`src/rtl/prio_grant_arb.sv`:
```
// Registered N-way arbiter: one held one-hot grant plus its index,
// fixed-priority (bit 0 highest) or round-robin, released by done.
module prio_grant_arb #(
  parameter  int N  = 8,
  parameter  int RR = 0,
  localparam int W  = $clog2(N)
) (
  input  logic         clk,
  input  logic         rst,
  input  logic [N-1:0] req,
  input  logic         done,
  output logic [N-1:0] gnt,
  output logic [W-1:0] gnt_code,
  output logic         gnt_valid
);

  typedef enum logic {
    S_IDLE = 1'b0,
    S_BUSY = 1'b1
  } state_t;

  state_t       r_state;
  state_t       w_state_nxt;
  logic [N-1:0] r_gnt;
  logic [N-1:0] w_gnt_nxt;
  logic [W-1:0] r_code;
  logic [W-1:0] w_code_nxt;
  logic         r_valid;
  logic         w_valid_nxt;
  logic [W-1:0] r_ptr;
  logic [W-1:0] w_ptr_nxt;

  logic [N-1:0] w_hi_mask;
  logic [N-1:0] w_req_hi;
  logic [W-1:0] w_lo_idx;
  logic [W-1:0] w_hi_idx;
  logic [W-1:0] w_win;
  logic [N-1:0] w_win_oh;
  logic [W-1:0] w_ptr_inc;

  // Requests at or above the pointer get first pick; else wrap to the lowest.
  always_comb begin
    w_hi_mask = '0;
    for (int i = 0; i < N; i++) begin
      w_hi_mask[i] = (W'(i) >= r_ptr);
    end
  end

  assign w_req_hi = req & w_hi_mask;

  always_comb begin
    w_lo_idx = '0;
    for (int i = N - 1; i >= 0; i--) begin
      if (req[i]) begin
        w_lo_idx = W'(i);
      end
    end
  end

  always_comb begin
    w_hi_idx = '0;
    for (int i = N - 1; i >= 0; i--) begin
      if (w_req_hi[i]) begin
        w_hi_idx = W'(i);
      end
    end
  end

  assign w_win = ((RR != 0) && (|w_req_hi))
               ? w_hi_idx
               : w_lo_idx;

  assign w_win_oh = {{(N-1){1'b0}}, 1'b1} << w_win;

  assign w_ptr_inc = (r_code == W'(N - 1))
                   ? '0
                   : r_code + 1'b1;

  always_comb begin
    w_state_nxt = r_state;
    w_gnt_nxt   = r_gnt;
    w_code_nxt  = r_code;
    w_valid_nxt = r_valid;
    w_ptr_nxt   = r_ptr;
    unique case (r_state)
      S_IDLE: begin
        if (|req) begin
          w_state_nxt = S_BUSY;
          w_gnt_nxt   = w_win_oh;
          w_code_nxt  = w_win;
          w_valid_nxt = 1'b1;
        end
      end
      S_BUSY: begin
        if (done) begin
          w_state_nxt = S_IDLE;
          w_gnt_nxt   = '0;
          w_code_nxt  = '0;
          w_valid_nxt = 1'b0;
          if (RR != 0) begin
            w_ptr_nxt = w_ptr_inc;
          end
        end
      end
      default: begin
        w_state_nxt = S_IDLE;
      end
    endcase
  end

  always_ff @(posedge clk) begin
    if (rst) begin
      r_state <= S_IDLE;
      r_gnt   <= '0;
      r_code  <= '0;
      r_valid <= 1'b0;
      r_ptr   <= '0;
    end else begin
      r_state <= w_state_nxt;
      r_gnt   <= w_gnt_nxt;
      r_code  <= w_code_nxt;
      r_valid <= w_valid_nxt;
      r_ptr   <= w_ptr_nxt;
    end
  end

  assign gnt       = r_gnt;
  assign gnt_code  = r_code;
  assign gnt_valid = r_valid;

endmodule

```
`config.mk`:
```
export PLATFORM = asap7
export DESIGN_NAME = prio_grant_arb
export DESIGN_NICKNAME = d
export VERILOG_FILES = /design/src/rtl/prio_grant_arb.sv
export SDC_FILE = /design/constraint.sdc
export NUM_CORES = 1
export LEC_CHECK = 0
export ABC_AREA = 1
export BUFFER_PORTS_ARGS = -buffer_cell BUFx4_ASAP7_75t_R
export CORE_ASPECT_RATIO = 1.1
export CORE_UTILIZATION = 47
export CORNER = TC
export CTS_CLUSTER_SIZE = 20
export DETAILED_ROUTE_END_ITERATION = 8
export GPL_TIMING_DRIVEN = 0
export HOLD_SLACK_MARGIN = 15.0
export PLACE_DENSITY_LB_ADDON = 0.12
export SYNTH_ARGS = -nofsm -noshare
export SYNTH_HDL_FRONTEND = slang
export SYNTH_SLANG_ARGS = --single-unit
```
`constraint.sdc`:
```
# times in ps, capacitances in fF
create_clock -name clk -period 210 [get_ports clk]
set_clock_uncertainty 20 [all_clocks]
set_input_delay 10.5 -clock clk [delete_from_list [all_inputs] [get_ports clk]]
set_output_delay 10.5 -clock clk [all_outputs]
set_load 1 [all_outputs]
```
## After elaboration in Yosys (flattened, before gate mapping)

Index checks and enable logic that the tools add are counted.

| storage, ports and cells | value |
|---|---|
| memories | 0 |
| bits of input ports | 11 |
| register bits | 13 |
| word-level logic and storage cells | 30 |
| memory bits (read-only) | 0 |
| latch bits | 0 |
| RAM bits | 0 |

| operators by class | value |
|---|---|
| $lt $le $gt $ge | 0 |
| eq/ne operators | 2 |
| div/mod/pow operators | 0 |
| bitwise logic cells | 1 |
| multiplexer cells | 20 |
| add/subtract/negate cells | 0 |
| reductions and logical operators | 2 |
| shift-type cells | 1 |
| multipliers | 0 |

Operators with widths:

| operator | number |
|---|---|
| $mux 3 | 10 |
| $mux 8 | 2 |
| $pmux 8 s2 | 1 |
| $reduce_or 8->1 | 1 |
| $shl 1x3->8 const A | 1 |
| $pmux 3 s2 | 1 |
| $mux 1 | 4 |
| $ne 2x2->1 const B | 2 |
| $pmux 1 s2 | 2 |
| $reduce_and 2->1 | 1 |
| $not 1->1 | 1 |

## Depth between registers and ports, before layout

Gate-level depths: netlist of the first run.

| depth | value |
|---|---|
| depth after elaboration | 11 |
| depth in mapped cells | 7 |
| mapped depth without buffers | 7 |

## Worst setup path after synthesis of the first run

OpenSTA, ideal clock, no wires.

| timing | value |
|---|---|
| kind | reg-to-reg |
| start point | reg r_state |
| end point | reg r_gnt[0], in the netlist gnt[0] |
| clock period less this slack | 204.7 ps |
| path buffers | 0 |
| slack | 5.3 ps |
| cell stages (with the launch flop) | 6 |
| required time | 168.5 ps |
| library setup time | 21.5 ps |
| data arrival time | 163.2 ps |
| path through | DFFHQNx1 -> INVx1 -> NAND2x1 -> AND2x4 -> NAND2x1 -> AOI21x1 |

| between the ends | value |
|---|---|
| longest elaborated chain between the ends | 3 |

RTL lines:

| what | line | text |
|---|---|---|
| start, declared | 22 | `state_t r_state;` |
| start signal, assigned | 119 | `r_state <= w_state_nxt;` |
| $not 1->1 | - |  |
| $ne 2x2->1 (no line) | - |  |
| $reduce_and 2->1 (no line) | - |  |
| end signal, assigned | 120 | `r_gnt <= w_gnt_nxt;` |
| end, declared | 24 | `logic [N-1:0] r_gnt;` |

Parallel ways exist; a longest one is shown, timed or not.
A chain may end at the register's enable or synchronous reset.

## Worst setup path after layout of the first run

| timing | value |
|---|---|
| start point | reg r_state |
| end point | reg r_gnt[6], in the netlist gnt[6] |

Same word-level chain as after synthesis.

==> results.env, run 1 <==
FINALNONFILLERCELLS=173
DRT_PASS_1_ITERS=3
FINAL_CORE_UTILIZATION=0.703
POWER.STATIC_LEAKAGE_nW=13.8
SYNTH-SEQ-AREA-SHARE=0.333
STATUS='finished clean'
POST-SYNTH-TOP-AREA-FRACTION=0.333
NETLIST_INSTANCES=99
VIA_COUNT_OF_THE_FIRST_GLOBAL_ROUTING_PASS=907
FIN_WORST_HOLD_SLACK_PS=17.9
CHIPHEIGHT_MICRONS=7.16
GR-USAGE-ALL-LAYERS=0.0597
SWITCHING_PART_OF_THE_TOTAL_POWER=0.298
POWER_FRAC_CLOCK=0.272
M3_RESOURCE_USE_GR=0.117
GRT_SETUP_UNREPAIRED='false'
HOLDCRITSTARTPOINT='req[4]'
ROUTED_VIAS=879
TIMING.CRITICAL_PATH.TO_TYPE='flop'
CRITPATHLAUNCHTYPE='flop'
SEQPWRFRAC=0.470
WORSTPATHREQUIRED_PS=219
CLOCK_SINKS=13
YS_TOP_CELLS_BY_AREA='DFFHQNx1_ASAP7_75t_R, AOI21x1_ASAP7_75t_R, NAND2x1_ASAP7_75t_R'
CTSLONGESTPATHBUFFERS=2
REPORT.FINAL.SLEW_VIOL_COUNT=0
FMAX_GHz=5.04
HP-CLASS='in -> reg'
STD_CELL_ROWS=18
TIMING.FINAL.HOLD_VIOLATIONS=0
CLOCK_TREE_FROM_TRITONCTS='done'
DRT-VIAS-PER-INSTANCE=5.08
GRT_PASS1_WL_MICRONS=360
YOSYSWARNINGS=1
TIMING.SLEW.HEADROOM=0.780
SYNTHESIS.NETS=110
YOSYS.AREA.TOP_TYPE='DFFHQNx1_ASAP7_75t_R'
CELLPOWERDENSITY_nW_PER_UM2=10300
PLACE_INST=157
CLK_PIN_SLEW_PS=26
NET-SWITCHING-POWER_mW=0.0489
FILLER_CELL_COUNT=134
P_INT_mW=0.115
WORSTSKEWPAIRLATENCY_PS=43
CTS-RESIZED-GATES=0
STDCELL_AREA_SQ_UM=15.9
CLOCKROOTBUFFER='BUFx2_ASAP7_75t_R'
AVGSYNTHCELLAREA_SQ_UM=0.115
POST-PLACE-WS_PS=-8.18
SETUP.WORST_PATH.START='r_state$_SDFF_PP0_'
N_ANTENNA_CELL=0
MAX-VDD-IR-DROP_V=0.00434
CTS_MADE_BUFFERS=3
PLACEDINSTANCEAREA_SQ_UM=14.7
FINAL.PERIOD_UTILIZATION=0.945
TIGHTESTPINTRANSITION_PS=70.3
DIE_X_MICRONS=6.69
HPWLAFTERDP_MICRONS=151
DRIVE_GT1_FRAC=0.365
FIN_TNS_SETUP_PS=0
GP_ROUTABILITY_CONGESTION=0.466
ANTENNA_LEFT=0
WIRELENGTH_MICRONS=192
MAX_CAP_VIOL_COUNT=0
SYN_AREA_SQ_UM=11.4
BUFFERS_ON_PORTS=22
POWER_FRAC_COMB=0.258
MULTI_INPUT_AREA_SQ_UM=6.34
CORE_AREA_SQ_UM=22.6
GLOBAL_ROUTE.PEAK_USAGE_LAYER='M3'
RR_STARTPOINT='r_state$_SDFF_PP0_'
OVERFLOW=0
DRCVIOLATIONCOUNT=0
CLOCK_TREE.HTREE_LEVEL_COUNT=1
DRT_FIRST_ITER_VIOLATIONS=10
WORSTPATHMAXFANOUT=9
FINAL-SEQ-AREA_SQ_UM=3.79
DIE-AREA_SQ_UM=47.9
SYN_TO_FINAL_GROWTH_PCT=39.5
FIN_TOTAL_PWR_mW=0.164
M4_RESOURCE_USE_GR=0.0282
SYNTHESIZED_FLOP_AND_LATCH_TOTAL=13
M2_TRACK_DEMAND_OVER_RESOURCE=0.114
SYNTH_CELL_TYPES=17
FLOORPLAN.IO_PINS=23
FINALCRITICALPERIOD_PS=198
CRITPATHKIND='reg -> reg'
TIMING.CRITICAL_PATH.ARRIVAL_PS=208
POSTLAYOUTSETUPSLACKWORST_PS=11.5
START_UTIL=0.504
PIN_COUNT_OF_THE_BIGGEST_NET_ENTERING_GLOBAL_ROUTING=11
LAYOUT.NETS=149
AVERAGE_WIRE_PER_CELL_IN_THE_ROUTED_DESIGN_MICRONS=1.11
SETUP_VIOL_COUNT_FINAL=0
[state kept, by name, indices dropped and copies added (netlist names)]
signal,flops
gnt_valid,1
gnt,8
r_state,1
gnt_code,3
[power groups by stage]
stage          Combinational [mW]  Clock [mW]  Sequential (mW)
2_1_floorplan              0.0244           0           0.0803
3_3_place_gp               0.0375           0           0.0804
3_5_place_dp               0.0379           0           0.0804
4_1_cts                    0.0427      0.0452           0.0770
5_1_grt                    0.0448      0.0471           0.0771
6_report                   0.0424      0.0446           0.0770
[worst max-delay path, stage by stage (launching register included)]
cell and delay [ps]:
DFFHQNx1_ASAP7_75t_R 57, BUFx3_ASAP7_75t_R 26, OAI21x1_ASAP7_75t_R 16, AND2x4_ASAP7_75t_R 37, NAND2x1_ASAP7_75t_R 14, AOI21x1_ASAP7_75t_R 12
[final timing paths]
check	endpoint	slack, ps	depth (start not counted)
min reg2reg	gnt_valid$_SDFFE_PP0P_	46	2
max	gnt[6]$_SDFFE_PP0P_	12	5
max reg2reg	gnt[6]$_SDFFE_PP0P_	12	5
min	gnt_code[1]$_SDFFE_PP0P_	18	4
[metal layers]
metal,part of all wire,wire length [microns],up-vias
M7,0,0,-
M1,-,-,377
M4,0.089,17,16
M3,0.48,93,40
M5,0.068,13,0
M2,0.35,68,446
M6,0,0,0
[cell usage after synthesis]
library cell,n
AND2x2_ASAP7_75t_R,4
AND2x4_ASAP7_75t_R,2
AND3x1_ASAP7_75t_R,3
AO21x1_ASAP7_75t_R,1
AO22x1_ASAP7_75t_R,1
AOI21x1_ASAP7_75t_R,14
BUFx2_ASAP7_75t_R,1
DFFHQNx1_ASAP7_75t_R,13
INVx1_ASAP7_75t_R,24
INVx2_ASAP7_75t_R,2
NAND2x1_ASAP7_75t_R,16
NAND3x1_ASAP7_75t_R,5
NOR2x1_ASAP7_75t_R,4
NOR2x2_ASAP7_75t_R,2
OA21x2_ASAP7_75t_R,1
OAI21x1_ASAP7_75t_R,4
OR3x1_ASAP7_75t_R,2
[cells in the final DEF (no fill, tap or decap)]
cell type,n
NOR2x2_ASAP7_75t_R,2
INVx1_ASAP7_75t_R,24
INVx2_ASAP7_75t_R,2
OAI21x1_ASAP7_75t_R,4
NOR2x1_ASAP7_75t_R,4
AND2x2_ASAP7_75t_R,4
AND2x4_ASAP7_75t_R,2
NAND3x1_ASAP7_75t_R,5
AOI21x1_ASAP7_75t_R,14
OA21x2_ASAP7_75t_R,1
BUFx2_ASAP7_75t_R,15
DFFHQNx1_ASAP7_75t_R,13
BUFx4_ASAP7_75t_R,22
AO22x1_ASAP7_75t_R,1
AND3x1_ASAP7_75t_R,3
OR3x1_ASAP7_75t_R,2
AO21x1_ASAP7_75t_R,1
BUFx3_ASAP7_75t_R,2
NAND2x1_ASAP7_75t_R,16
[kinds of logic (layout without fill, tap and decap cells)]
group,after synthesis,in the layout,synth area share
flip-flops,13,13,0.333
buffers and inverters,27,65,0.109
AND/OR/NAND/NOR,38,38,0.345
AO/OA/AOI/OAI,21,21,0.213
[layout make-up]
cell class,count,area share
timing repair buffer,34,0.199
multi-input combinational,59,0.400
inverter,26,0.0735
buffer,1,0.00460
clock buffer,4,0.0184
sequential,13,0.239
tap,36,0.0662
[timing repair]
| action | 4_1_cts | 5_1_grt |
|---|---|---|
| hold buffers | 10 | 0 |
| endpoints found under the hold margin | 13 | 0 |
| setup buffers | 2 | 0 |
| setup endpoints to repair | 9 | 0 |
Note: power is estimated with default switching activity, not from simulation.
==> run 2: changes to the inputs <==
Settings changed: CORE_UTILIZATION 47 to 30, GPL_ROUTABILITY_DRIVEN set to 1, PLACE_DENSITY_LB_ADDON 0.12 to not set.
==> results.env, run 2 (same netlist as run 1, synthesis figures left out) <==
WIRELENGTH_MICRONS=185
BUFFERS_ON_PORTS=22
REPORT.FINAL.SLEW_VIOL_COUNT=0
POWER.STATIC_LEAKAGE_nW=13.8
FMAX_GHz=5.04
MAX-VDD-IR-DROP_V=0.00787
FINAL_CORE_UTILIZATION=0.446
GRT_PASS1_WL_MICRONS=340
GP_ROUTABILITY_CONGESTION=0.463
DRIVE_GT1_FRAC=0.365
NET-SWITCHING-POWER_mW=0.0466
VIA_COUNT_OF_THE_FIRST_GLOBAL_ROUTING_PASS=838
CLOCK_TREE.HTREE_LEVEL_COUNT=1
PLACEDINSTANCEAREA_SQ_UM=15.0
DRT_FIRST_ITER_VIOLATIONS=1
WORSTPATHREQUIRED_PS=218
MOSTFREQUENTLAYOUTCELLS='INVx1_ASAP7_75t_R, BUFx4_ASAP7_75t_R, NAND2x1_ASAP7_75t_R'
CTS_MADE_BUFFERS=3
PIN_COUNT_OF_THE_BIGGEST_NET_ENTERING_GLOBAL_ROUTING=11
MAX_CAP_VIOL_COUNT=0
DRCVIOLATIONCOUNT=0
STDCELL_AREA_SQ_UM=16.2
HPWLAFTERDP_MICRONS=156
FIN_WORST_HOLD_SLACK_PS=15.8
CHIPHEIGHT_MICRONS=8.46
P_INT_mW=0.115
MOSTFREQUENTLAYOUTCELL='INVx1_ASAP7_75t_R'
CRITPATHTOPFAMILY='flip-flops'
WL_M4_MICRONS=16
SETUP_VIOL_COUNT_FINAL=0
POWER_FRAC_COMB=0.261
TIGHTESTPINTRANSITION_PS=70.3
LAYOUT.NETS=149
DRT-VIAS-PER-INSTANCE=4.50
WORSTPATHMAXFANOUT=9
TIMING.CRITICAL_PATH.TO_TYPE='flop'
TIMING.CRITICAL_PATH.SLOWEST_CELL_DELAY_PS=58
SYN_TO_FINAL_GROWTH_PCT=42.1
HP-CLASS='in -> reg'
CP_NUM_BUF_INV=1
CTSLONGESTPATHBUFFERS=2
GRT_SETUP_UNREPAIRED='false'
DIE_X_MICRONS=7.87
OVERFLOW=0
AVERAGE_WIRE_PER_CELL_IN_THE_ROUTED_DESIGN_MICRONS=1.01
CRITPATHKIND='reg -> reg'
TIMING.SLEW.HEADROOM=0.780
CTS-RESIZED-GATES=0
CLOCK_TREE_FROM_TRITONCTS='done'
CELLPOWERDENSITY_nW_PER_UM2=10000
FLOORPLAN.IO_PINS=23
DRT_PASS_1_ITERS=2
FIN_TNS_SETUP_PS=0
MULTI_INPUT_AREA_SQ_UM=6.34
ANTENNA_LEFT=0
POWER_FRAC_CLOCK=0.263
SWITCHING_PART_OF_THE_TOTAL_POWER=0.288
STD_CELL_ROWS=23
ROUTED_VIAS=824
FINAL.PERIOD_UTILIZATION=0.945
SEQPWRFRAC=0.477
CRITICAL_PATH.SLOWEST_CELL='DFFHQNx1_ASAP7_75t_R'
FILLER_CELL_COUNT=208
FINAL-SEQ-AREA_SQ_UM=3.79
TOPROUTINGLAYERUSED='M5'
CRITPATHLAUNCHTYPE='flop'
GR-USAGE-ALL-LAYERS=0.0400
NUMBER_OF_FLIP_FLOPS_IN_THE_LARGEST_REGISTER=8
CLOCK_SINKS=13
REG2REG_SLACK_PS=12
ROUTEDLENGTHM2_MICRONS=72
FINALCRITICALPERIOD_PS=198
CP_CELL_SEQUENCE='BUFx3 > OAI21x1 > AND2x4 > NAND2x1 > AOI21x1'
TIMING.FINAL.HOLD_VIOLATIONS=0
DR_WL_M3_MICRONS=86
CORE_AREA_SQ_UM=36.2
START_UTIL=0.314
TIMING.CRITICAL_PATH.ARRIVAL_PS=206
CLOCKROOTBUFFER='BUFx2_ASAP7_75t_R'
CLK_PIN_SLEW_PS=24
WORSTSKEWPAIRLATENCY_PS=41
N_ANTENNA_CELL=0
STATUS='finished clean'
DIE-AREA_SQ_UM=66.6
[run 2: path summary, 6_finish.rpt]
kind	end	depth (start not counted)	start
max	gnt[5]$_SDFFE_PP0P_	5	r_state$_SDFF_PP0_
min	gnt[4]$_SDFFE_PP0P_	6	req[0]
min reg2reg	gnt_valid$_SDFFE_PP0P_	2	gnt_valid$_SDFFE_PP0P_
max reg2reg	gnt[5]$_SDFFE_PP0P_	5	r_state$_SDFF_PP0_
[run 2: power groups by stage]
stage | Combinational (mW) | Sequential (mW) | Clock (mW)
detailed placement | 0.0378 | 0.0805 | 0
global placement | 0.0376 | 0.0804 | 0
global route | 0.0446 | 0.0772 | 0.0463
CTS | 0.0427 | 0.0770 | 0.0438
floorplan | 0.0244 | 0.0803 | 0
finish | 0.0422 | 0.0771 | 0.0425
[run 2: layout make-up]
| cell class | count | share of cell area |
|---|---|---|
| Tap cell | 46 | 0.0830 |
| Clock buffer | 4 | 0.0181 |
| Timing Repair Buffer | 34 | 0.195 |
| Sequential cell | 13 | 0.235 |
| Inverter | 26 | 0.0722 |
| Buffer | 1 | 0.00451 |
| Multi-Input combinational cell | 59 | 0.393 |
[run 2: routing by layer]
layer,up-vias,global-route usage
M1,377,-
M2,407,0.0788
M3,29,0.0756
M4,11,0.0162
M5,0,0.0266
M6,0,0
M7,-,0
[run 2: worst min-delay path, delay by kind of cell]
kind	cells	cell delay, ps
simple gates	1	12
buf+inv	3	50
compound gates	2	20
[run 2: metrics by stage]
stage / power [mW] / instances / setup WS (ps)
2_1_floorplan: 0.105 / 99 / 5.27
3_3_place_gp: 0.118 / 167 / -7.81
3_5_place_dp: 0.118 / 167 / -10.3
4_1_cts: 0.164 / 183 / 11.3
5_1_grt: 0.168 / 183 / 3.13
6_report: 0.162 / 183 / 11.7
[run 2: timing repair]
| item | CTS | global route |
|---|---|---|
| setup buffers | 2 | 0 |
| hold endpoints to repair | 13 | 0 |
| hold buffers | 10 | 0 |
| endpoints found under the setup margin | 9 | 0 |
==> run 3: changes to the inputs <==
Clock period 210 ps to 170 ps, I/O delays scaled along.
==> results.env, run 3 (same netlist as run 1, synthesis figures left out) <==
STD_CELL_ROWS=23
CLOCK_SINKS=13
TIMING.SLEW.HEADROOM=0.782
DRT_PASS_1_ITERS=2
PIN_COUNT_OF_THE_BIGGEST_NET_ENTERING_GLOBAL_ROUTING=11
STATUS='finished, violations left'
GP_ROUTABILITY_CONGESTION=0.468
DRCVIOLATIONCOUNT=0
WORSTPATHREQUIRED_PS=186
FINAL.PERIOD_UTILIZATION=1.18
CLK_PIN_SLEW_PS=26
HP-CLASS='in -> reg'
TIMING.CRITICAL_PATH.ARRIVAL_PS=216
CLOCKROOTBUFFER='BUFx2_ASAP7_75t_R'
START_UTIL=0.314
AVERAGE_WIRE_PER_CELL_IN_THE_ROUTED_DESIGN_MICRONS=1.04
DIE-AREA_SQ_UM=66.6
FLOORPLAN.IO_PINS=23
MOSTFREQUENTLAYOUTCELL='BUFx4_ASAP7_75t_R'
CRITPATHLAUNCHTYPE='flop'
HPWLAFTERDP_MICRONS=156
GRT_SETUP_UNREPAIRED='true'
VIOLATIONS='setup timing'
FILLER_CELL_COUNT=206
CORE_AREA_SQ_UM=36.2
OVERFLOW=0
CLOCK_TREE.HTREE_LEVEL_COUNT=1
TIMING.CRITICAL_PATH.TO_TYPE='flop'
POSTLAYOUTSETUPSLACKWORST_PS=-29.9
N_ANTENNA_CELL=0
ANTENNA_LEFT=0
STDCELL_AREA_SQ_UM=16.8
CRITPATHKIND='reg -> reg'
NUMBER_OF_FLIP_FLOPS_IN_THE_LARGEST_REGISTER=8
SETUP_VIOL_COUNT_FINAL=13
TIMING.FINAL.HOLD_VIOLATIONS=0
GR-USAGE-ALL-LAYERS=0.0422
DRT-VIAS-PER-INSTANCE=4.44
CLOCK_TREE_FROM_TRITONCTS='done'
FIN_WORST_HOLD_SLACK_PS=18.3
GRT_PASS1_WL_MICRONS=351
FINALCRITICALPERIOD_PS=200
MAX-VDD-IR-DROP_V=0.00762
POWER.STATIC_LEAKAGE_nW=14.8
FMAX_GHz=5.00
POST-PLACE-WS_PS=-46.8
CHIPHEIGHT_MICRONS=8.46
DRIVE_GT1_FRAC=0.434
CTSLONGESTPATHBUFFERS=2
DIE_X_MICRONS=7.87
WORSTSKEWPAIRLATENCY_PS=42
WIRELENGTH_MICRONS=197
TIGHTESTPINTRANSITION_PS=69.7
CELLPOWERDENSITY_nW_PER_UM2=12200
VIA_COUNT_OF_THE_FIRST_GLOBAL_ROUTING_PASS=893
MOSTFREQUENTLAYOUTCELLS='BUFx4_ASAP7_75t_R, INVx1_ASAP7_75t_R, BUFx2_ASAP7_75t_R'
CTS_MADE_BUFFERS=3
LAYOUT.NETS=155
WORSTPATHMAXFANOUT=6
BUFFERS_ON_PORTS=22
FIN_TOTAL_PWR_mW=0.205
SYN_TO_FINAL_GROWTH_PCT=48.0
REPORT.FINAL.SLEW_VIOL_COUNT=0
ROUTED_VIAS=840
PLACEDINSTANCEAREA_SQ_UM=15.0
DRT_FIRST_ITER_VIOLATIONS=6
MAX_CAP_VIOL_COUNT=0
==> run 3: cell types whose count changed in the layout (fill, tap and decap cells not counted), sizes merged <==
cell,before,now
BUF,39,44
AND2,6,7
==> run 3: final cells by class <==
cell class	count	area, sq um	share of cell area
buffer	1	0.0729	0.00433
sequential	13	3.79	0.225
multi-input combinational	60	6.56	0.390
tap	46	1.34	0.0797
inverter	26	1.21	0.0719
clock buffer	4	0.292	0.0173
timing repair buffer	39	3.56	0.211
==> run 3: report_power, final <==
group / switching (mW) / internal (mW)
clock network: 0.0303 / 0.0239
logic: 0.0288 / 0.0265
registers: 0.00158 / 0.0940
==> run 3: repair_timing <==
action                                  4_1_cts  5_1_grt
gates cloned                                  1        0
gates resized for setup                       3        1
hold endpoints to repair                     13        1
endpoints found under the setup margin       13       16
pin swaps                                     3        2
hold buffers                                 11        1
setup buffers                                 2        3
==> run 3: critical path: stages (launching register included) <==
cell and delay [ps]:
DFFHQNx1_ASAP7_75t_R 72, OAI21x1_ASAP7_75t_R 36, AND2x2_ASAP7_75t_R 38, NAND2x1_ASAP7_75t_R 16, AOI21x1_ASAP7_75t_R 11
==> run 3: routing by layer <==
| metal | share of wire | vias to the layer above | routed length (microns) | GRT usage |
|---|---|---|---|---|
| M1 | - | 390 | - | - |
| M3 | 0.46 | 28 | 90 | 0.0806 |
| M2 | 0.37 | 410 | 73 | 0.0798 |
| M5 | 0.076 | 0 | 15 | 0.0306 |
| M7 | 0 | - | 0 | 0 |
| M4 | 0.086 | 12 | 17 | 0.0175 |
| M6 | 0 | 0 | 0 | 0 |
==> run 3: through the flow <==
step / utilization / TNS (ps) / instances
finish: 0.465 / -295 / 189
CTS: 0.455 / -274 / 185
detailed placement: 0.415 / -491 / 167
global placement: 0.415 / -491 / 167
floorplan: - / -269 / 99
global route: 0.465 / -367 / 189
==> run 3: final timing paths <==
check	end	slack (ps)	startpoint	cells past startpoint
setup / recovery	gnt[2]$_SDFFE_PP0P_	-30	r_state$_SDFF_PP0_	4
hold / removal	gnt[7]$_SDFFE_PP0P_	18	req[1]	6
setup reg to reg	gnt[2]$_SDFFE_PP0P_	-30	r_state$_SDFF_PP0_	4
hold reg to reg	gnt_valid$_SDFFE_PP0P_	45	gnt_valid$_SDFFE_PP0P_	2
